[src/rtl/video_sequencer_pkg.sv]
// Control-vector bit indices, dot/line windows and the fetch-phase decoder
// shared by the video sequencer and its datapath consumers.
package video_sequencer_signals;

    localparam int video_fetch_phase_lsb = 0;
    localparam int video_fetch_phase_msb = 7;
    localparam int video_vblank_set      = 8;
    localparam int video_vblank_clr      = 9;
    localparam int video_is_rendering    = 10;
    localparam int video_incr_hori_v     = 11;
    localparam int video_incr_vert_v     = 12;
    localparam int video_hori_v_eq_t     = 13;
    localparam int video_vert_v_eq_t     = 14;
    localparam int video_sprite_fetch    = 15;

    localparam logic [15:0] C_visible_lines = 16'd240;
    localparam logic [15:0] C_vblank_dot    = 16'd1;

    // Background fetch: main line window plus the two-tile prefetch for the next line.
    localparam logic [15:0] C_fetch_lo     = 16'd1;
    localparam logic [15:0] C_fetch_hi     = 16'd256;
    localparam logic [15:0] C_prefetch_lo  = 16'd321;
    localparam logic [15:0] C_prefetch_hi  = 16'd340;

    localparam logic [15:0] C_hori_lo      = 16'd8;
    localparam logic [15:0] C_hori_hi      = 16'd256;
    localparam logic [15:0] C_hori_pre_lo  = 16'd328;
    localparam logic [15:0] C_hori_pre_hi  = 16'd336;
    localparam logic [15:0] C_vert_inc_dot = 16'd256;
    localparam logic [15:0] C_hori_copy    = 16'd257;
    localparam logic [15:0] C_vert_copy_lo = 16'd280;
    localparam logic [15:0] C_vert_copy_hi = 16'd304;
    localparam logic [15:0] C_sprite_lo    = 16'd257;
    localparam logic [15:0] C_sprite_hi    = 16'd320;

    function automatic logic [7:0] decode_phase(input logic [2:0] sel);
        decode_phase = 8'd1 << sel;
    endfunction

endpackage

[src/rtl/video_position_counter.sv]
// Dot/line position counters and frame parity, including the shortened
// pre-render line on odd frames while rendering.
module video_position_counter #(
    parameter int unsigned P_dots_per_line   = 341,
    parameter int unsigned P_lines_per_frame = 262,
    parameter int unsigned P_skip_odd_dot    = 1
) (
    input  logic        I_vid_clock,
    input  logic        I_reset,
    input  logic        I_dot_enable,
    input  logic        I_render_enable,
    output logic [15:0] O_hcount,
    output logic [15:0] O_vcount,
    output logic        O_odd_frame,
    output logic        O_pre_render
);

    localparam logic [15:0] L_last_dot  = 16'(P_dots_per_line - 1);
    localparam logic [15:0] L_skip_dot  = 16'(P_dots_per_line - 2);
    localparam logic [15:0] L_last_line = 16'(P_lines_per_frame - 1);
    localparam logic        L_skip_en   = (P_skip_odd_dot != 0);

    logic [15:0] hcount_q, hcount_d;
    logic [15:0] vcount_q, vcount_d;
    logic        odd_q, odd_d;
    logic        pre_render, skip_dot, line_end;

    assign pre_render = (vcount_q == L_last_line);
    assign skip_dot   = L_skip_en & odd_q & I_render_enable & pre_render & (hcount_q == L_skip_dot);
    assign line_end   = (hcount_q == L_last_dot) | skip_dot;

    always_comb begin
        hcount_d = hcount_q;
        vcount_d = vcount_q;
        odd_d    = odd_q;
        if (I_dot_enable) begin
            if (line_end) begin
                hcount_d = '0;
                if (pre_render) begin
                    vcount_d = '0;
                    odd_d    = ~odd_q;
                end else begin
                    vcount_d = vcount_q + 16'd1;
                end
            end else begin
                hcount_d = hcount_q + 16'd1;
            end
        end
    end

    always_ff @(posedge I_vid_clock or posedge I_reset) begin
        if (I_reset) begin
            hcount_q <= '0;
            vcount_q <= L_last_line;
            odd_q    <= 1'b0;
        end else begin
            hcount_q <= hcount_d;
            vcount_q <= vcount_d;
            odd_q    <= odd_d;
        end
    end

    assign O_hcount     = hcount_q;
    assign O_vcount     = vcount_q;
    assign O_odd_frame  = odd_q;
    assign O_pre_render = pre_render;

endmodule

[src/rtl/video_sequencer.sv]
// Dot/line sequencer: position counters, vblank status flag and the per-dot
// control vector for the background fetch and scroll register logic.
module video_sequencer
    import video_sequencer_signals::*;
#(
    parameter int unsigned P_dots_per_line   = 341,
    parameter int unsigned P_lines_per_frame = 262,
    parameter int unsigned P_vblank_line     = 241,
    parameter int unsigned P_skip_odd_dot    = 1
) (
    input  logic        I_vid_clock,
    input  logic        I_reset,
    input  logic        I_dot_enable,
    input  logic        I_render_enable,
    input  logic        I_status_read,
    output logic [15:0] O_hcount,
    output logic [15:0] O_vcount,
    output logic        O_odd_frame,
    output logic        O_vblank_flag,
    output logic        O_frame_start,
    output logic [15:0] O_control
);

    localparam logic [15:0] L_vblank_line = 16'(P_vblank_line);

    logic [15:0] hcount, vcount, control;
    logic        odd_frame, pre_render, visible, render_line;
    logic        in_fetch, in_hori, in_vert_copy, in_sprite;
    logic        vblank_q, vblank_d;

    video_position_counter #(
        .P_dots_per_line   (P_dots_per_line),
        .P_lines_per_frame (P_lines_per_frame),
        .P_skip_odd_dot    (P_skip_odd_dot)
    ) u_pos (
        .I_vid_clock     (I_vid_clock),
        .I_reset         (I_reset),
        .I_dot_enable    (I_dot_enable),
        .I_render_enable (I_render_enable),
        .O_hcount        (hcount),
        .O_vcount        (vcount),
        .O_odd_frame     (odd_frame),
        .O_pre_render    (pre_render)
    );

    assign visible      = (vcount < C_visible_lines);
    assign render_line  = (visible | pre_render) & I_render_enable;
    assign in_fetch     = ((hcount >= C_fetch_lo) && (hcount <= C_fetch_hi)) ||
                          ((hcount >= C_prefetch_lo) && (hcount <= C_prefetch_hi));
    assign in_hori      = ((hcount >= C_hori_lo) && (hcount <= C_hori_hi)) ||
                          ((hcount >= C_hori_pre_lo) && (hcount <= C_hori_pre_hi));
    assign in_vert_copy = (hcount >= C_vert_copy_lo) && (hcount <= C_vert_copy_hi);
    assign in_sprite    = (hcount >= C_sprite_lo) && (hcount <= C_sprite_hi);

    // Bits 11-14 are gated by the dot strobe so each fires once per dot.
    always_comb begin
        control = '0;
        if (render_line && in_fetch)
            control[video_fetch_phase_msb:video_fetch_phase_lsb] = decode_phase(hcount[2:0]);
        control[video_vblank_set]   = (vcount == L_vblank_line) && (hcount == C_vblank_dot);
        control[video_vblank_clr]   = pre_render && (hcount == C_vblank_dot);
        control[video_is_rendering] = render_line;
        control[video_incr_hori_v]  = render_line && (hcount[2:0] == 3'd0) && in_hori && I_dot_enable;
        control[video_incr_vert_v]  = render_line && (hcount == C_vert_inc_dot) && I_dot_enable;
        control[video_hori_v_eq_t]  = render_line && (hcount == C_hori_copy) && I_dot_enable;
        control[video_vert_v_eq_t]  = pre_render && I_render_enable && in_vert_copy && I_dot_enable;
        control[video_sprite_fetch] = render_line && in_sprite;
    end

    // A status read beats a simultaneous set, so that frame's vblank is lost.
    always_comb begin
        vblank_d = vblank_q;
        if (I_dot_enable && control[video_vblank_set]) vblank_d = 1'b1;
        if (I_dot_enable && control[video_vblank_clr]) vblank_d = 1'b0;
        if (I_status_read) vblank_d = 1'b0;
    end

    always_ff @(posedge I_vid_clock or posedge I_reset) begin
        if (I_reset) vblank_q <= 1'b0;
        else         vblank_q <= vblank_d;
    end

    assign O_hcount      = hcount;
    assign O_vcount      = vcount;
    assign O_odd_frame   = odd_frame;
    assign O_vblank_flag = vblank_q;
    assign O_frame_start = (hcount == 16'd0) && (vcount == 16'd0);
    assign O_control     = control;

endmodule

[config.mk]
export PLATFORM = asap7
export DESIGN_NAME = video_sequencer
export DESIGN_NICKNAME = d
export VERILOG_FILES = /design/src/rtl/video_sequencer_pkg.sv /design/src/rtl/video_position_counter.sv /design/src/rtl/video_sequencer.sv
export SDC_FILE = /design/constraint.sdc
export NUM_CORES = 1
export LEC_CHECK = 0
export CAP_MARGIN = 20
export CELL_PAD_IN_SITES_DETAIL_PLACEMENT = 1
export CELL_PAD_IN_SITES_GLOBAL_PLACEMENT = 2
export CORE_MARGIN = 1
export CORE_UTILIZATION = 41
export CORNER = BC
export CTS_CLUSTER_SIZE = 24
export DETAILED_ROUTE_END_ITERATION = 8
export DONT_BUFFER_PORTS = 1
export PLACE_DENSITY = 0.88
export SLEW_MARGIN = 20
export SYNTH_ARGS = -nofsm -noshare
export SYNTH_HDL_FRONTEND = slang
export SYNTH_SLANG_ARGS = --single-unit
[constraint.sdc]
# times in ps, capacitances in fF
create_clock -name I_vid_clock -period 280 [get_ports I_vid_clock]
set_clock_uncertainty 10 [all_clocks]
set_input_delay 28 -clock I_vid_clock [delete_from_list [all_inputs] [get_ports I_vid_clock]]
set_output_delay 28 -clock I_vid_clock [all_outputs]
set_load 10 [all_outputs]
[asap7_excerpts/config.mk]
# From asap7/config.mk (excerpt)
# A value set with ?= is a default, which the design's own settings replace.
export DONT_USE_CELLS          = *x1p*_ASAP7* *xp*_ASAP7*
export DONT_USE_CELLS          += SDF* ICG*
export MIN_ROUTING_LAYER       ?= M2
export MIN_CLK_ROUTING_LAYER   ?= M4
export MAX_ROUTING_LAYER       ?= M7
[asap7_excerpts/tech.lef]
# From asap7/lef/asap7_tech_1x_201209.lef (excerpt)
LAYER M2
  TYPE ROUTING ;
  DIRECTION HORIZONTAL ;
  WIDTH 0.018 ;
  PITCH 0.045 0.036 ;
END M2
LAYER M3
  TYPE ROUTING ;
  DIRECTION VERTICAL ;
  PITCH 0.036 ;
  WIDTH 0.018 ;
END M3
LAYER M4
  TYPE ROUTING ;
  DIRECTION HORIZONTAL ;
  PITCH 0.048 ;
  WIDTH 0.024 ;
END M4
LAYER M5
  TYPE ROUTING ;
  DIRECTION VERTICAL ;
  PITCH 0.048 ;
  WIDTH 0.024 ;
END M5
LAYER M6
  TYPE ROUTING ;
  DIRECTION HORIZONTAL ;
  PITCH 0.064 ;
  WIDTH 0.032 ;
END M6
LAYER M7
  TYPE ROUTING ;
  DIRECTION VERTICAL ;
  PITCH 0.064 ;
  WIDTH 0.032 ;
  TYPE ROUTING ;
  DIRECTION VERTICAL ;
END M7
# From asap7/lef/asap7sc7p5t_28_R_1x_220121a.lef (excerpt)
SITE asap7sc7p5t
  CLASS CORE ;
  SIZE 0.054 BY 0.270 ;
END asap7sc7p5t
[asap7_excerpts/setRC.tcl]
# From asap7/setRC.tcl (excerpt)
# Resistance in kohm and capacitance in fF, per um of wire. Final timing uses extracted values instead.
set_layer_rc -layer M2 -resistance 4.62311E-02 -capacitance 1.84542E-01
set_layer_rc -layer M3 -resistance 3.63251E-02 -capacitance 1.53955E-01
set_layer_rc -layer M4 -resistance 2.03083E-02 -capacitance 1.89434E-01
set_layer_rc -layer M5 -resistance 1.93005E-02 -capacitance 1.71593E-01
set_layer_rc -layer M6 -resistance 1.18619E-02 -capacitance 1.76146E-01
set_layer_rc -layer M7 -resistance 1.25311E-02 -capacitance 1.47030E-01
set_wire_rc -signal -resistance 3.23151E-02 -capacitance 1.73323E-01
set_wire_rc -clock -resistance 5.13971E-02 -capacitance 1.44549E-01
[asap7_excerpts/cells.lib]
/* An excerpt, not the whole library; the values are those that the flow read. It holds, for a
   selection of cell families, the type with the most total area after synthesis (run 1). It also
   covers part of the worst setup path after synthesis (run 1). Delay tables are given for some arcs
   of that path, cut to the rows and columns near its slews and loads. Where several tables fit an
   arc's edges, the slowest sets its delay; tables that set no delay on this path are left out. The
   other tables are samples, cut to their first index points. Units and nominal conditions, the same
   in each file, are given once. Everything else is left out. */
/* asap7/lib/NLDM/asap7sc7p5t_AO_RVT_FF_nldm_211120.lib.gz */
library (asap7sc7p5t_AO_RVT_FF_nldm_211120) {
  delay_model : table_lookup;
  capacitive_load_unit (1,ff);
  leakage_power_unit : "1pW";
  time_unit : "1ps";
  voltage_unit : "1V";
  nom_temperature : 0;
  nom_voltage : 0.77;
  operating_conditions (PVT_0P77V_0C) {
    process : 1;
    temperature : 0;
    voltage : 0.77;
  }
  lu_table_template (delay_template_7x7_x1) {
    variable_1 : input_net_transition;
    variable_2 : total_output_net_capacitance;
  }
  cell (AO21x2_ASAP7_75t_R) {
    area : 0.10206;
    pin (Y) {
      direction : output;
      function : "(A1 * A2) + (B)";
      timing () {
        related_pin : "A2";
        timing_sense : positive_unate;
        timing_type : combinational;
        cell_rise (delay_template_7x7_x1) {
          index_1 ("5, 10");
          index_2 ("1.44, 2.88, 5.76");
          values ( \
            "15.0702, 17.6039, 21.9583", \
            "16.5757, 19.0694, 23.4483" \
          );
        }
      }
    }
    pin (A1) {
      direction : input;
      capacitance : 0.619635;
      rise_capacitance : 0.619635;
      fall_capacitance : 0.612907;
    }
    pin (A2) {
      direction : input;
      capacitance : 0.635558;
      rise_capacitance : 0.635482;
      fall_capacitance : 0.635558;
    }
    pin (B) {
      direction : input;
      capacitance : 0.635811;
      rise_capacitance : 0.628616;
      fall_capacitance : 0.635811;
    }
  }
}
/* asap7/lib/NLDM/asap7sc7p5t_INVBUF_RVT_FF_nldm_220122.lib.gz */
library (asap7sc7p5t_INVBUF_RVT_FF_nldm_211120) {
  lu_table_template (delay_template_7x7_x1) {
    variable_1 : input_net_transition;
    variable_2 : total_output_net_capacitance;
  }
  cell (BUFx6f_ASAP7_75t_R) {
    area : 0.1458;
    pin (Y) {
      direction : output;
      function : "A";
      timing () {
        related_pin : "A";
        timing_sense : positive_unate;
        timing_type : combinational;
        cell_rise (delay_template_7x7_x1) {
          index_1 ("5, 10");
          index_2 ("2.88, 5.76");
          values ( \
            "11.1796, 12.8783", \
            "12.7552, 14.4453" \
          );
        }
      }
    }
    pin (A) {
      direction : input;
      capacitance : 1.33316;
      rise_capacitance : 1.33316;
      fall_capacitance : 1.32962;
    }
  }
  cell (INVx1_ASAP7_75t_R) {
    area : 0.04374;
    pin (Y) {
      direction : output;
      function : "!A";
      timing () {
        related_pin : "A";
        timing_sense : negative_unate;
        timing_type : combinational;
        cell_rise (delay_template_7x7_x1) {
          index_1 ("10, 20, 40");
          index_2 ("11.52, 23.04");
          values ( \
            "35.2695, 65.3812", \
            "38.7117, 68.7532", \
            "45.8807, 76.0423" \
          );
        }
      }
    }
    pin (A) {
      direction : input;
      capacitance : 0.683716;
      rise_capacitance : 0.683678;
      fall_capacitance : 0.683716;
    }
  }
}
/* asap7/lib/NLDM/asap7sc7p5t_OA_RVT_FF_nldm_211120.lib.gz */
library (asap7sc7p5t_OA_RVT_FF_nldm_211120) {
  lu_table_template (delay_template_7x7_x1) {
    variable_1 : input_net_transition;
    variable_2 : total_output_net_capacitance;
  }
  cell (OA211x2_ASAP7_75t_R) {
    area : 0.11664;
    pin (Y) {
      direction : output;
      function : "(A1 * B * C) + (A2 * B * C)";
      timing () {
        related_pin : "C";
        timing_sense : positive_unate;
        timing_type : combinational;
        when : "(A1 * !A2 * B)";
        cell_rise (delay_template_7x7_x1) {
          index_1 ("5, 10, 20");
          index_2 ("1.44, 2.88");
          values ( \
            "20.1835, 23.0649", \
            "20.9652, 23.8461", \
            "22.3236, 25.1895" \
          );
        }
      }
    }
    pin (A1) {
      direction : input;
      capacitance : 0.541166;
      rise_capacitance : 0.536639;
      fall_capacitance : 0.541166;
    }
    pin (A2) {
      direction : input;
      capacitance : 0.570419;
      rise_capacitance : 0.570067;
      fall_capacitance : 0.570419;
    }
    pin (B) {
      direction : input;
      capacitance : 0.437017;
      rise_capacitance : 0.437017;
      fall_capacitance : 0.430291;
    }
    pin (C) {
      direction : input;
      capacitance : 0.447261;
      rise_capacitance : 0.447261;
      fall_capacitance : 0.439142;
    }
  }
}
/* asap7/lib/NLDM/asap7sc7p5t_SIMPLE_RVT_FF_nldm_211120.lib.gz */
library (asap7sc7p5t_SIMPLE_RVT_FF_nldm_250407) {
  lu_table_template (delay_template_7x7) {
    variable_1 : input_net_transition;
    variable_2 : total_output_net_capacitance;
  }
  power_lut_template (power_template_7x7) {
    variable_1 : input_transition_time;
    variable_2 : total_output_net_capacitance;
  }
  cell (AND3x1_ASAP7_75t_R) {
    area : 0.08748;
    pin (Y) {
      direction : output;
      function : "(A * B * C)";
      timing () {
        related_pin : "C";
        timing_sense : positive_unate;
        timing_type : combinational;
        cell_rise (delay_template_7x7) {
          index_1 ("5, 10");
          index_2 ("2.88, 5.76, 11.52");
          values ( \
            "24.1915, 32.1907, 47.435", \
            "24.8589, 32.8505, 48.1122" \
          );
        }
      }
    }
    pin (A) {
      direction : input;
      capacitance : 0.653322;
      rise_capacitance : 0.652422;
      fall_capacitance : 0.653322;
    }
    pin (B) {
      direction : input;
      capacitance : 0.612447;
      rise_capacitance : 0.612447;
      fall_capacitance : 0.601276;
    }
    pin (C) {
      direction : input;
      capacitance : 0.645417;
      rise_capacitance : 0.645417;
      fall_capacitance : 0.633478;
    }
  }
  cell (AND5x2_ASAP7_75t_R) {
    area : 0.2916;
    pin (Y) {
      direction : output;
      function : "(A * B * C * D * E)";
      timing () {
        related_pin : "B";
        timing_sense : positive_unate;
        timing_type : combinational;
        cell_rise (delay_template_7x7) {
          index_1 ("40, 80, 160");
          index_2 ("5.76, 11.52, 23.04");
          values ( \
            "39.056, 48.2331, 64.4644", \
            "43.8366, 53.1289, 69.6511", \
            "50.2132, 59.4996, 75.936" \
          );
        }
      }
    }
    pin (A) {
      direction : input;
      capacitance : 1.08663;
      rise_capacitance : 1.08328;
      fall_capacitance : 1.08663;
    }
    pin (B) {
      direction : input;
      capacitance : 1.0386;
      rise_capacitance : 1.0386;
      fall_capacitance : 1.00759;
    }
    pin (C) {
      direction : input;
      capacitance : 1.07039;
      rise_capacitance : 1.07039;
      fall_capacitance : 1.03911;
    }
    pin (D) {
      direction : input;
      capacitance : 1.03709;
      rise_capacitance : 1.03709;
      fall_capacitance : 1.00225;
    }
    pin (E) {
      direction : input;
      capacitance : 1.02537;
      rise_capacitance : 1.02537;
      fall_capacitance : 0.990492;
    }
  }
  cell (OR4x1_ASAP7_75t_R) {
    area : 0.10206;
    cell_leakage_power : 68.2901;
    leakage_power () {
      value : 68.2901;
    }
    pin (Y) {
      direction : output;
      function : "(A) + (B) + (C) + (D)";
    }
    pin (A) {
      direction : input;
      capacitance : 0.65693;
      rise_capacitance : 0.65693;
      fall_capacitance : 0.65538;
    }
    pin (B) {
      direction : input;
      capacitance : 0.613645;
      rise_capacitance : 0.602144;
      fall_capacitance : 0.613645;
    }
    pin (C) {
      direction : input;
      capacitance : 0.612334;
      rise_capacitance : 0.599666;
      fall_capacitance : 0.612334;
    }
    pin (D) {
      direction : input;
      capacitance : 0.630443;
      rise_capacitance : 0.61667;
      fall_capacitance : 0.630443;
    }
  }
  cell (XNOR2x2_ASAP7_75t_R) {
    area : 0.16038;
    cell_leakage_power : 154.365;
    leakage_power () {
      value : 154.365;
    }
    pin (Y) {
      direction : output;
      function : "(A * B) + (!A * !B)";
      internal_power () {
        related_pin : "B";
        rise_power (power_template_7x7) {
          index_1 ("5, 10");
          index_2 ("1.44, 2.88, 5.76");
          values ( \
            "1.28126, 1.30148, 1.31864", \
            "1.26902, 1.28803, 1.30624" \
          );
        }
      }
    }
    pin (A) {
      direction : input;
      capacitance : 1.08224;
      rise_capacitance : 1.07583;
      fall_capacitance : 1.08224;
    }
    pin (B) {
      direction : input;
      capacitance : 1.01434;
      rise_capacitance : 1.01434;
      fall_capacitance : 0.918217;
    }
  }
}
/* asap7/lib/NLDM/asap7sc7p5t_SEQ_RVT_FF_nldm_220123.lib */
library (asap7sc7p5t_SEQ_RVT_FF_nldm_220123) {
  lu_table_template (delay_template_7x7) {
    variable_1 : input_net_transition;
    variable_2 : total_output_net_capacitance;
  }
  power_lut_template (passive_power_template_7x1) {
    variable_1 : input_transition_time;
  }
  cell (DFFASRHQNx1_ASAP7_75t_R) {
    area : 0.37908;
    leakage_power () {
      value : 190.671;
    }
    pin (QN) {
      direction : output;
      function : "IQN";
      timing () {
        related_pin : "CLK";
        timing_sense : non_unate;
        timing_type : rising_edge;
        cell_fall (delay_template_7x7) {
          index_1 ("5, 10");
          index_2 ("2.88, 5.76");
          values ( \
            "46.7566, 56.3899", \
            "48.2945, 57.9249" \
          );
        }
      }
    }
    pin (CLK) {
      direction : input;
      capacitance : 0.503152;
      rise_capacitance : 0.503152;
      fall_capacitance : 0.502958;
      internal_power () {
        when : "(!D * !RESETN * !SETN * !QN)";
        rise_power (passive_power_template_7x1) {
          index_1 ("5, 10");
          values ( \
            "0.3345, 0.32966" \
          );
        }
      }
    }
    pin (D) {
      direction : input;
      capacitance : 0.623429;
      rise_capacitance : 0.623429;
      fall_capacitance : 0.620511;
    }
    pin (RESETN) {
      direction : input;
      capacitance : 0.802909;
      rise_capacitance : 0.802909;
      fall_capacitance : 0.800303;
    }
    pin (SETN) {
      direction : input;
      capacitance : 1.16446;
      rise_capacitance : 1.16211;
      fall_capacitance : 1.16446;
    }
    ff (IQN,IQNN) {
      clear : "!SETN";
      clocked_on : "CLK";
      next_state : "!D";
      preset : "!RESETN";
    }
  }
}
# --- Cells and area after synthesis (run 1), for the excerpt's cell types ---
synth_cell_usage:
  columns: ["cell_type", "count", "area_um2"]
  rows:
  - ["DFFASRHQNx1", 34, 12.889]
  - ["XNOR2x2", 20, 3.208]
  - ["OR4x1", 15, 1.531]
  - ["INVx1", 33, 1.443]
  - ["AND3x1", 12, 1.050]
  - ["BUFx6f", 5, 0.729]
  - ["AND5x2", 2, 0.583]
  - ["OA211x2", 1, 0.117]
  - ["AO21x2", 1, 0.102]
  - ["other types (25)", 126, 12.539]
  - ["total", 249, 34.190]

# --- Worst setup path after synthesis (run 1), arc by arc ---
# Ideal clock, no wire load.
synth_launch:
  kind: "register to output"
  launch_clk_at_ps: 0.0
synth_arcs:
  columns: ["cell_type", "arc", "edges", "input_transition_ps", "output_load_fF", "cell_delay_ps"]
  rows:
  - ["DFFASRHQNx1", "CLK to QN", "rise to fall", 0.0, 3.73, 48.1]
  - ["INVx1", "A to Y", "fall to rise", 30.9, 12.25, 44.5]
  - ["AND5x2", "B to Y", "rise to rise", 75.7, 2.82, 38.6]
  - ["AND2x4", "A to Y", "rise to rise", 17.1, 1.86, 15.5]
  - ["AO21x2", "A2 to Y", "rise to rise", 7.2, 1.33, 15.5]
  - ["BUFx6f", "A to Y", "rise to rise", 8.2, 2.75, 12.1]
  - ["OA211x2", "C to Y", "rise to rise", 6.1, 1.33, 20.1]
  - ["BUFx6f", "A to Y", "rise to rise", 9.9, 5.03, 14.0]
  - ["AND3x1", "C to Y", "rise to rise", 8.4, 10.00, 43.9]
synth_path_end:
  arrival_ps: 252.3
  required_ps: 242.0
  path_slack_ps: -10.3

==> impl_results.md, run 1 <==
* Status: complete, but fails checks
* Failing checks: setup timing
* GR Layer Usage M2 at 18.6%
* Final worst slack at -14.3 ps
* Rel. slew slack at 75.6%
* Via density at 6.57
* WL/cell at approximately 2 um
* Critical path startpoint category: register
* Die ar. at about 120 um^2
* DR vias at 2700
* Syn_area_per_cell at 0.137 um^2
* Starting density of the core at a little over two fifths
* M4 wire len at ~80 um
* Rows at 33
* Slew Limit Fails at 0
* GPL Wtd Cong at roughly 0.57
* Worst setup path category: register to output pin
* Detail Placement HPWL at between 500 and 600 um
* Slew @ Worst Pin at 78.0 ps
* Leak Pwr at about 27 nW
* DIE HEIGHT at between 10 and 15 um
* Number of distinct library cells after synthesis at 34
* Antenna diodes at 0
* Die width at 11.1 um
* R2r startpoint: u_pos.O_vcount[14]
* Sequential Area at ~13 um^2
* Worst hold start: I_status_read
* Reg clk slew, reported paths at around 26 ps
* Ys async rst share at 100%
* Crit path from: u_pos.O_vcount[7]
* First-pass GRT wire length at 1.30 mm
* Crit path DAT at approximately 260 ps
* Vias in the first global route at 2567
* Ys flop type: DFFASRHQNx1
* Worst Path Max Fanout at 8
* H-tree levels at 2
* Synthesis-stage register bit count at 34
* Crit end category: output pin
* Fmax at around 3.4 GHz
* DRT Pass-1 Iters at 4
* CTS Buf Count at 5
* Syn-to-layout area delta at 28.3%
* Worst Hold Class: input pin to register
* M3 routed WL at ~400 um
* Ratio of cells with drive above 1 in the final layout at roughly 44%
* Final Hold Vio Count at 0
* Yosys warns at 1
* Placed insts at between 300 and 400
* Multi-input gate area at ~18 um^2
* GR Util All Layers at between 8 and 9%
* Nets at approximately 350
* Final period utilization at 105%
* PortBufs at 0
* Final Non-Filler Cells at between 400 and 500
* Setup-failing EPs final at 10
* Post-synth design cell area at 34.2 um^2
* Placed cell area at 39.8 um^2
* Max_cap viols at 0
* RR Endpoint: u_pos.O_vcount[7]
* Min-Delay Endpoint: O_vblank_flag
* M2 wire length at between 300 and 400 um
* Clk sink count at 34
* Fin crit period at 294 ps
* Pwr per Cell Area at approximately 19000 mW/mm^2
* Hold Crit Depth at 4
* Clk Latency, worst-skew pair at roughly 39 ps
* Initial drt markers at 73
* Crit path required time at about 240 ps
* M3 layer usage reported by global route at between 15 and 20%
* Worst vdd ir at 5.88 mV
* IO Pins at between 50 and 60
* GRT Max-Usage Layer: M2
* Gr ovfl total at 0
* RSZ-0062 raised after global routing: true
* Layout filler cell count at about 580
* Pin count of the biggest net entering global routing at 23
* Seq/Total Area, Yosys at roughly 38%
* TNS Setup at -99.1 ps
* R2R depth at 9
* Finished Cell Area at approximately 44 um^2
* Routed wire length at between 800 and 900 um
* Clk buf depth at 2
* CTS tree: done
* Drc violations at 0
* R2r setup slk at 16 ps
* ANT nets after route at 0
* Clk root buf: BUFx2
* M4 usage at 3.46%
* Gate Count Post-Synth at approximately 250
* Total core area at 80.8 um^2
routing by layer:
metal | up-vias | share of wire [%]
M1 | 1012 | -
M2 | 1512 | 39
M3 | 145 | 47
M4 | 31 | 9.8
M5 | 0 | 3.3
M6 | 0 | 0
M7 | - | 0
how the worst max path moves through the flow:
| stage | end | slack, ps | cells past startpoint |
|---|---|---|---|
| floorplan | O_control[0] | 7 | 8 |
| detailed placement | O_control[5] | 19 | 6 |
| CTS | O_control[5] | -12 | 6 |
| global route | O_control[5] | -21 | 6 |
| finish | O_control[5] | -14 | 6 |
| global placement | O_control[2] | 22 | 5 |
cell type report:
class	count	area share (%)
multi-input combinational	159	41.9
sequential	34	29.4
timing repair buffer	72	15.6
tap	66	4.39
inverter	38	4.02
tie	34	3.39
clock buffer	6	0.997
clock inverter	2	0.366
timing repair:
action                                  4_1_cts  5_1_grt
hold buffers                                  8        0
endpoints found under the hold margin        17        0
pin swaps                                     7       12
resized for setup                             6        6
gates cloned                                  0        0
setup buffers                                17        8
endpoints found under the setup margin       15       15
synth_stat cells, types with 6 or more instances:
library cell	n	area, um^2
AND4x1	14	1.43
AO21x1	9	0.787
AND2x2	14	1.22
AOI21x1	6	0.700
NOR2x1	8	0.700
DFFASRHQNx1	34	12.9
OR3x1	11	0.962
OAI21x1	9	1.05
AND3x1	12	1.05
AND4x2	7	0.816
XNOR2x2	20	3.21
AND5x1	6	0.700
INVx1	33	1.44
OR4x1	15	1.53
state kept, by name, summed over array words and instances (netlist names):
| signal | cells |
|---|---|
| O_vblank_flag | 1 |
| u_pos.O_vcount | 16 |
| u_pos.O_odd_frame | 1 |
| u_pos.O_hcount | 16 |
placed cells by master, fill, tap and decap left out, drive strengths merged, types with 8 or more instances in the layout:
| cell type | Yosys | routed |
|---|---|---|
| OR3 | 11 | 11 |
| TIEHI | 1 | 34 |
| AND3 | 12 | 12 |
| AO21 | 10 | 10 |
| INV | 38 | 40 |
| DFFASRHQN | 34 | 34 |
| AND2 | 16 | 16 |
| OR4 | 15 | 15 |
| OAI21 | 9 | 9 |
| XNOR2 | 21 | 21 |
| AND5 | 8 | 8 |
| AND4 | 21 | 21 |
| BUF | 17 | 78 |
| NOR2 | 8 | 8 |
where the power goes:
| part | switching, mW | total, mW | leakage, nW | internal [mW] |
|---|---|---|---|---|
| Clock | 0.0657 | 0.0986 | 0.375 | 0.0329 |
| Combinational | 0.304 | 0.498 | 22.7 | 0.194 |
| Sequential | 0.0309 | 0.224 | 3.95 | 0.194 |
worst max-delay path, stage by stage, from the launching register on:
cell and delay, ps:
DFFASRHQNx1 50, AND4x1 30, AND5x2 29, AND2x4 16, AO21x2 18, OA211x2 29
AND4x2 43
through the flow:
| step | hold WS (ps) | util, % | power (mW) | setup slack (ps) |
|---|---|---|---|---|
| final | 5.15 | 54.3 | 0.821 | -14.3 |
| after global routing | 4.66 | 54.3 | 0.845 | -20.8 |
| after CTS | 4.19 | 53.1 | 0.817 | -12.3 |
| after detailed placement | 13.0 | 49.2 | 0.684 | 19.2 |
| after global placement | 12.9 | 49.2 | 0.681 | 21.5 |
| after floorplan | 12.6 | - | 0.646 | 6.93 |
cells by family after synthesis:
kind of cell / after synthesis / synth area share (%)
buf+inv: 55 / 10.2
simple gates: 102 / 30.3
xor+xnor: 21 / 9.89
compound gates: 36 / 11.8
other cells: 1 / 0.128
flops: 34 / 37.7
Power figures use the tool's default switching activity.
==> inputs of run 2 (changes only) <==
--- a/config.mk
+++ b/config.mk
@@ -15,6 +15,7 @@
 export DETAILED_ROUTE_END_ITERATION = 8
 export DONT_BUFFER_PORTS = 1
 export PLACE_DENSITY = 0.88
+export RECOVER_POWER = 100
 export SLEW_MARGIN = 20
 export SYNTH_ARGS = -nofsm -noshare
 export SYNTH_HDL_FRONTEND = slang
==> run 2 against run 1 <==
- the run still ends with setup timing unresolved
- combinational power decreased by 2%
- sequential share of layout area increased by 0.31 points
- worst setup slack improved by 0.053 ps
- die area unchanged
- routed wire length decreased by 0.73%
- critical endpoint unchanged
- largest power group unchanged
==> impl_results.md, run 2 (synthesis gave the netlist of run 1 again) <==
* Setup-failing EPs final at 10 (unchanged)
* Syn-to-layout area delta at 27.0% (was 28.3%)
* Crit path required time at 242 ps (about the same)
* H-tree levels at 2 (unchanged)
* Crit path DAT at 256 ps (about the same)
* Fmax at 3.40 GHz (about the same)
* GR Util All Layers at 8.14% (unchanged)
* Placed insts at 371 (unchanged)
* Placed cell area at 39.8 um^2 (unchanged)
* Final Non-Filler Cells at 411 (unchanged)
* Crit path from: u_pos.O_vcount[7] (unchanged)
* CTS Buf Count at 5 (unchanged)
* IO Pins at 56 (unchanged)
* Antenna diodes at 0 (unchanged)
* PortBufs at 0 (unchanged)
* Starting density of the core at 42.3% (unchanged)
* Pin count of the biggest net entering global routing at 23 (unchanged)
* Worst hold start: I_status_read (unchanged)
* Die width at 11.1 um (unchanged)
* Finished Cell Area at 43.4 um^2 (was 43.9 um^2)
* First-pass GRT wire length at 1.30 mm (unchanged)
* Clk root buf: BUFx2 (unchanged)
* Hold Slack at 5.28 ps (was 5.15 ps)
* Fin crit period at 294 ps (about the same)
* Initial drt markers at 78 (was 73)
* Crit end category: output pin (unchanged)
* Clk network pwr share at 12.2% (was 12.0%)
* RSZ-0062 raised after global routing: true (unchanged)
* Clk sink count at 34 (unchanged)
* Rel. slew slack at 75.6% (about the same)
* Internal power at 413 uW (was 420 uW)
* Drc violations at 0 (unchanged)
* Clk Latency, worst-skew pair at 39 ps (about the same)
* Worst vdd ir at 5.86 mV (was 5.88 mV)
* DIE HEIGHT at 11.1 um (unchanged)
* DR vias at 2726 (was 2700)
* Slew @ Worst Pin at 78.2 ps (was 78.0 ps)
* Final period utilization at 105% (about the same)
* DRT Pass-1 Iters at 4 (unchanged)
* Most common cell after layout, fill and taps aside: BUFx2 (was BUFx3)
* ANT nets after route at 0 (unchanged)
* Reg clk slew, reported paths at 26 ps (about the same)
* Sw Pwr at 399 uW (was 401 uW)
* Final Hold Vio Count at 0 (unchanged)
* GPL Wtd Cong at 0.571 (unchanged)
* Final worst slack at -14.3 ps (about the same)
* Total core area at 80.8 um^2 (unchanged)
* Seq pwr share at 27.5% (was 27.3%)
* Critical path startpoint category: register (unchanged)
* Combinational Power Share at 60.3% (was 60.6%)
* Gr ovfl total at 0 (unchanged)
* Vias in the first global route at 2567 (unchanged)
* Via density at 6.63 (was 6.57)
* Pwr per Cell Area at 18700 mW/mm^2 (about the same)
* Worst setup path category: register to output pin (unchanged)
* Final Total Pwr at 812 uW (was 821 uW)
* Worst Hold Class: input pin to register (unchanged)
* Leak Pwr at 25.9 nW (was 27.0 nW)
* Commonest non-fill, non-tap cells in the layout: 40 x BUFx2, 34 x DFFASRHQNx1, 34 x TIEHIx1 (was 53 x BUFx3, 34 x DFFASRHQNx1, 34 x TIEHIx1)
* Max_cap viols at 0 (unchanged)
* R2r startpoint: u_pos.O_vcount[14] (unchanged)
* Detail Placement HPWL at 590 um (unchanged)
* Status: complete, but fails checks (unchanged)
* Die ar. at 124 um^2 (unchanged)
* Worst Path Max Fanout at 8 (unchanged)
* Clk buf depth at 2 (unchanged)
* Routed wire length at 814 um (was 820 um)
* Slew Limit Fails at 0 (unchanged)
* Sw frac at 49.2% (was 48.8%)
* Nets at 349 (unchanged)
* Ratio of cells with drive above 1 in the final layout at 43.5% (was 43.8%)
* Rows at 33 (unchanged)
* CTS tree: done (unchanged)
* WL/cell at 1.98 um (was 2.00 um)
* Failing checks: setup timing (unchanged)
run 2: changes by cell type in the layout (fill, tap and decap cells not counted):
| cell | change |
|---|---|
| INVx2 | -1 |
| INVx1 | +1 |
| BUFx3 | -25 |
| BUFx2 | +26 |
| BUFx6f | -1 |
run 2: area by class of cell:
| cell class | count | area [um^2] |
|---|---|---|
| Multi-Input combinational cell | 159 | 18.4 |
| Timing Repair Buffer | 72 | 6.39 |
| Sequential cell | 34 | 12.9 |
| Fill cell | 591 | 37.4 |
| Tie cell | 34 | 1.49 |
| Clock buffer | 6 | 0.437 |
| Inverter | 38 | 1.75 |
| Tap cell | 66 | 1.92 |
| Clock inverter | 2 | 0.160 |
run 2: final timing paths:
check	end	slack, ps	depth (start not counted)
worst max-delay path	O_control[5]	-14	6
max in group asynchronous	u_pos.O_hcount[8]	193	5
worst max register to register	u_pos.O_vcount[7]	4	9
worst min-delay path	O_vblank_flag	5	4
worst min register to register	u_pos.O_vcount[2]	38	1
min in group asynchronous	u_pos.O_vcount[0]	8	4
run 2: stage by stage:
step / setup WS, ps / TNS [ps] / util (%)
final: -14.3 / -102 / 53.7
after CTS: -12.3 / -81.7 / 53.1
after global routing: -20.8 / -174 / 53.7
after floorplan: 6.93 / 0 / -
after detailed placement: 19.2 / 0 / 49.2
after global placement: 21.5 / 0 / 49.2
run 2: worst max-delay path: stages (launching register included):
cell and delay (ps):
DFFASRHQNx1 50, AND4x1 29, AND5x2 29, AND2x4 16, AO21x2 18, OA211x2 29, AND4x2 43
run 2: what timing repair did:
item / CTS / global route
gates resized for setup: 6 / 6
setup buffers: 17 / 8
endpoints found under the setup margin: 15 / 15
endpoints found under the hold margin: 17 / 0
hold buffers: 8 / 0
pin swaps: 7 / 12
run 2: metal layers:
layer,vias up,wire [um],share of wire (%),track usage (%)
M1,1012,-,-,-
M4,32,80,9.8,3.46
M5,0,26,3.2,1.87
M3,150,391,48,15.8
M6,0,0,0,0
M2,1532,315,39,18.6
M7,-,0,0,0
run 2: power by group through the flow:
| stage | Clock [mW] | Combinational [mW] | Sequential [mW] |
|---|---|---|---|
| 2_1_floorplan | 0 | 0.424 | 0.222 |
| 3_3_place_gp | 0 | 0.424 | 0.257 |
| 3_5_place_dp | 0 | 0.426 | 0.258 |
| 4_1_cts | 0.101 | 0.490 | 0.226 |
| 5_1_grt | 0.106 | 0.506 | 0.225 |
| 6_report | 0.0992 | 0.489 | 0.223 |
==> inputs of run 3 (changes only) <==
--- a/config.mk
+++ b/config.mk
@@ -14,9 +14,11 @@
 export CTS_CLUSTER_SIZE = 24
 export DETAILED_ROUTE_END_ITERATION = 8
 export DONT_BUFFER_PORTS = 1
-export PLACE_DENSITY = 0.88
+export PLACE_DENSITY = 0.89
 export RECOVER_POWER = 100
 export SLEW_MARGIN = 20
 export SYNTH_ARGS = -nofsm -noshare
 export SYNTH_HDL_FRONTEND = slang
+export SYNTH_HIERARCHICAL = 1
+export SYNTH_MINIMUM_KEEP_SIZE = 0
 export SYNTH_SLANG_ARGS = --single-unit
==> run 3 against run 2 <==
- the run still ends with setup timing unresolved
- clock power is 33% higher
- register-to-register slack better by 26 ps
- sequential share of layout area decreased by 3.0 points
- first-iteration DRC count up 26%
- flip-flop and latch count stayed put
- critical path depth unchanged
- count of clock-buffer cells in the layout up 2
- sequential power rose by 3%
- synthesized cell count is 12% higher
- die area increased by 5.8%
- utilization up 2.3 points
- final cell count increased by 14%
- largest power group unchanged
==> impl_results.md, run 3 <==
* Status: complete, but fails checks (unchanged)
* Failing checks: setup timing (unchanged)
* Placed cell area at 43.9 um^2 (was 39.8 um^2)
* Initial drt markers at 98 (was 78)
* DR vias at 3203 (was 2726)
* ANT nets after route at 0 (unchanged)
* M3 routed WL at 458 um (was 391 um)
* Final Hold Vio Count at 0 (unchanged)
* GPL Wtd Cong at 0.550 (was 0.571)
* Number of distinct library cells after synthesis at 38 (was 34)
* Syn_area_per_cell at 0.131 um^2 (was 0.137 um^2)
* Via density at 6.86 (was 6.63)
* Area contributors post-synth: DFFASRHQNx1 35%, XNOR2x2 9.2%, INVx1 6.6% (was DFFASRHQNx1 38%, XNOR2x2 9.4%, OR4x1 4.5%)
* Nets at 403 (was 349)
* Most common cell after layout, fill and taps aside: BUFx3 (was BUFx2)
* Die width at 11.5 um (was 11.1 um)
* Worst Hold Class: input pin to register (unchanged)
* Synthesis-stage register bit count at 34 (unchanged)
* Worst vdd ir at 6.00 mV (was 5.86 mV)
* Reg clk slew, reported paths at 24 ps (was 26 ps)
* Crit end category: output pin (unchanged)
* PortBufs at 0 (unchanged)
* Rel. slew slack at 57.5% (was 75.6%)
* Starting density of the core at 42.5% (was 42.3%)
* Final Total Pwr at 884 uW (was 812 uW)
* Fmax at 3.42 GHz (was 3.40 GHz)
* Crit path DAT at 254 ps (was 256 ps)
* Leak Pwr at 30.8 nW (was 25.9 nW)
* Gr ovfl total at 0 (unchanged)
* Final worst slack at -12.1 ps (was -14.3 ps)
* Slew @ Worst Pin at 136 ps (was 78.2 ps)
* Ys async rst share at 100% (unchanged)
* Vias in the first global route at 3001 (was 2567)
* Finished Cell Area at 48.3 um^2 (was 43.4 um^2)
* Post-synth top area cell: DFFASRHQNx1 (unchanged)
* Yosys warns at 33 (was 1)
* Setup-failing EPs final at 11 (was 10)
* Fin util at 56.0% (was 53.7%)
* Ys flop type: DFFASRHQNx1 (unchanged)
* RSZ-0062 raised after global routing: true (unchanged)
* Worst Path Max Fanout at 8 (unchanged)
* CTS tree: done (unchanged)
* Post-synth top cells: 55 x INVx1, 34 x DFFASRHQNx1, 21 x XNOR2x2 (was 34 x DFFASRHQNx1, 33 x INVx1, 20 x XNOR2x2)
* H-tree levels at 2 (unchanged)
* Pwr per Cell Area at 18300 mW/mm^2 (was 18700 mW/mm^2)
* Gate Count Post-Synth at 280 (was 249)
* DRT Pass-1 Iters at 4 (unchanged)
* Syn-to-layout area delta at 31.8% (was 27.0%)
* Placed insts at 421 (was 371)
* Clk sink count at 34 (unchanged)
* Clk Latency, worst-skew pair at 39 ps (about the same)
* Most common cell in the netlist: INVx1 (was DFFASRHQNx1)
* Worst setup path category: register to output pin (unchanged)
* Pin count of the biggest net entering global routing at 21 (was 23)
* First-pass GRT wire length at 1.50 mm (was 1.30 mm)
* Rows at 34 (was 33)
* Slew Limit Fails at 0 (unchanged)
* Cell family with most CP delay: simple AND/OR/NAND/NOR gates (unchanged)
* Routed wire length at 944 um (was 814 um)
* Total core area at 86.3 um^2 (was 80.8 um^2)
* Final period utilization at 104% (was 105%)
* Clk root buf: BUFx2 (unchanged)
* WL/cell at 2.02 um (was 1.98 um)
* R2r setup slk at 30 ps (was 4 ps)
* DIE HEIGHT at 11.5 um (was 11.1 um)
* Detail Placement HPWL at 701 um (was 590 um)
* Antenna diodes at 0 (unchanged)
* TNS Setup at -80.9 ps (was -102 ps)
* Seq/Total Area, Yosys at 35.2% (was 37.7%)
* Commonest non-fill, non-tap cells in the layout: 56 x BUFx3, 40 x INVx1, 34 x DFFASRHQNx1, 34 x TIEHIx1, 31 x BUFx2 (was 40 x BUFx2, 34 x DFFASRHQNx1, 34 x TIEHIx1)
* Max_cap viols at 0 (unchanged)
* GR Util All Layers at 8.66% (was 8.14%)
* Critical path startpoint category: register (unchanged)
* Die ar. at 131 um^2 (was 124 um^2)
* CP max stage delay at 49 ps (was 50 ps)
* Post-synth design cell area at 36.6 um^2 (was 34.2 um^2)
* CP bufs+invs at 1 (was 0)
* Final Non-Filler Cells at 467 (was 411)
* CTS Buf Count at 5 (unchanged)
* Ratio of cells with drive above 1 in the final layout at 44.6% (was 43.5%)
* Crit path required time at 242 ps (about the same)
* IO Pins at 56 (unchanged)
* M2 wire length at 352 um (was 315 um)
* Synth top area share at 35.2% (was 37.7%)
* Drc violations at 0 (unchanged)
* CP cell instances: INVx1 -> OR3x4 -> NOR3x2 -> AND5x1 -> OA222x2 -> OA211x2 (was AND4x1 -> AND5x2 -> AND2x4 -> AO21x2 -> OA211x2 -> AND4x2)
* Fin crit period at 292 ps (was 294 ps)
* Slowest CP cell: DFFASRHQNx1 (unchanged)
* Clk buf depth at 2 (unchanged)
* M4 wire len at 109 um (was 80 um)
==> run 3: cell count changes in the layout (fill, tap and decap cells not counted), moves of 6 or more <==
cell and delta:
OR4x1 -7, INVx1 +8, AND3x1 +10, BUFx3 +28, OR4x2 +7, OR5x1 +8, NOR2x1 +6, BUFx2 -9
INVx2 +6, AND4x1 +9, OAI21x1 -8, AND2x2 -9
==> run 3: area by class of cell <==
class / instances / area, um^2
timing repair buffer: 89 / 7.89
clock buffer: 8 / 0.846
inverter: 56 / 2.74
tap: 68 / 1.98
tie: 34 / 1.49
sequential: 34 / 12.9
multi-input combinational: 178 / 20.4
fill: 660 / 38.0
==> run 3: cells by family after synthesis <==
family                    after synthesis  share of synthesized area [%]
AOI/OAI and AO/OA                      31                           10.5
xor gates and xnor gates               24                           10.6
buffers and inverters                  66                           9.83
DFF                                    34                           35.2
other                                   2                          0.239
and+or+nand+nor                       123                           33.6
==> run 3: worst paths after layout <==
kind | from | endpoint | cells after the start
max reg2reg | u_pos/O_vcount[1] | u_pos/O_vcount[12] | 6
min reg2reg | u_pos/O_vcount[15] | u_pos/O_vcount[15] | 1
max in group asynchronous | I_reset | u_pos/O_hcount[7] | 4
min in group asynchronous | I_reset | O_vblank_flag | 5
max | u_pos/O_hcount[12] | O_control[0] | 6
min | I_dot_enable | O_vblank_flag | 3
==> run 3: routing by layer <==
layer	vias up	global-route usage [%]	share of wire [%]
M5	0	2.21	2.4
M4	24	2.92	12
M1	1180	-	-
M6	0	0	0
M2	1790	19.9	37
M7	-	0	0
M3	209	17.2	49
==> run 3: metrics by stage <==
| step | setup slack, ps | hold slack [ps] |
|---|---|---|
| 2_1_floorplan | -5.63 | 3.90 |
| 3_3_place_gp | 18.7 | 4.07 |
| 3_5_place_dp | 16.4 | 4.20 |
| 4_1_cts | -8.70 | 2.32 |
| 5_1_grt | -19.1 | 2.29 |
| 6_report | -12.1 | 2.80 |
==> run 3: what timing repair did <==
| action | 4_1_cts | 5_1_grt |
|---|---|---|
| hold endpoints to repair | 21 | 0 |
| pin swaps | 21 | 11 |
| setup endpoints to repair | 17 | 15 |
| gates cloned | 1 | 0 |
| setup buffers | 26 | 2 |
| hold buffers | 9 | 0 |
| gates resized for setup | 11 | 0 |
==> run 3: worst register-to-register path: stages (launching register included) <==
cell and delay [ps]:
DFFASRHQNx1 53, BUFx3 23, OR5x1 47, OR5x1 52
NOR2x1 13, AND3x1 20, XNOR2x2 21
==> run 3: where the power goes <==
part	leakage, nW	internal (mW)	total [mW]	switching, mW
combinational	26.0	0.186	0.522	0.336
clock	0.641	0.0686	0.132	0.0631
sequential	4.17	0.205	0.230	0.0249
total	30.8	0.460	0.884	0.424
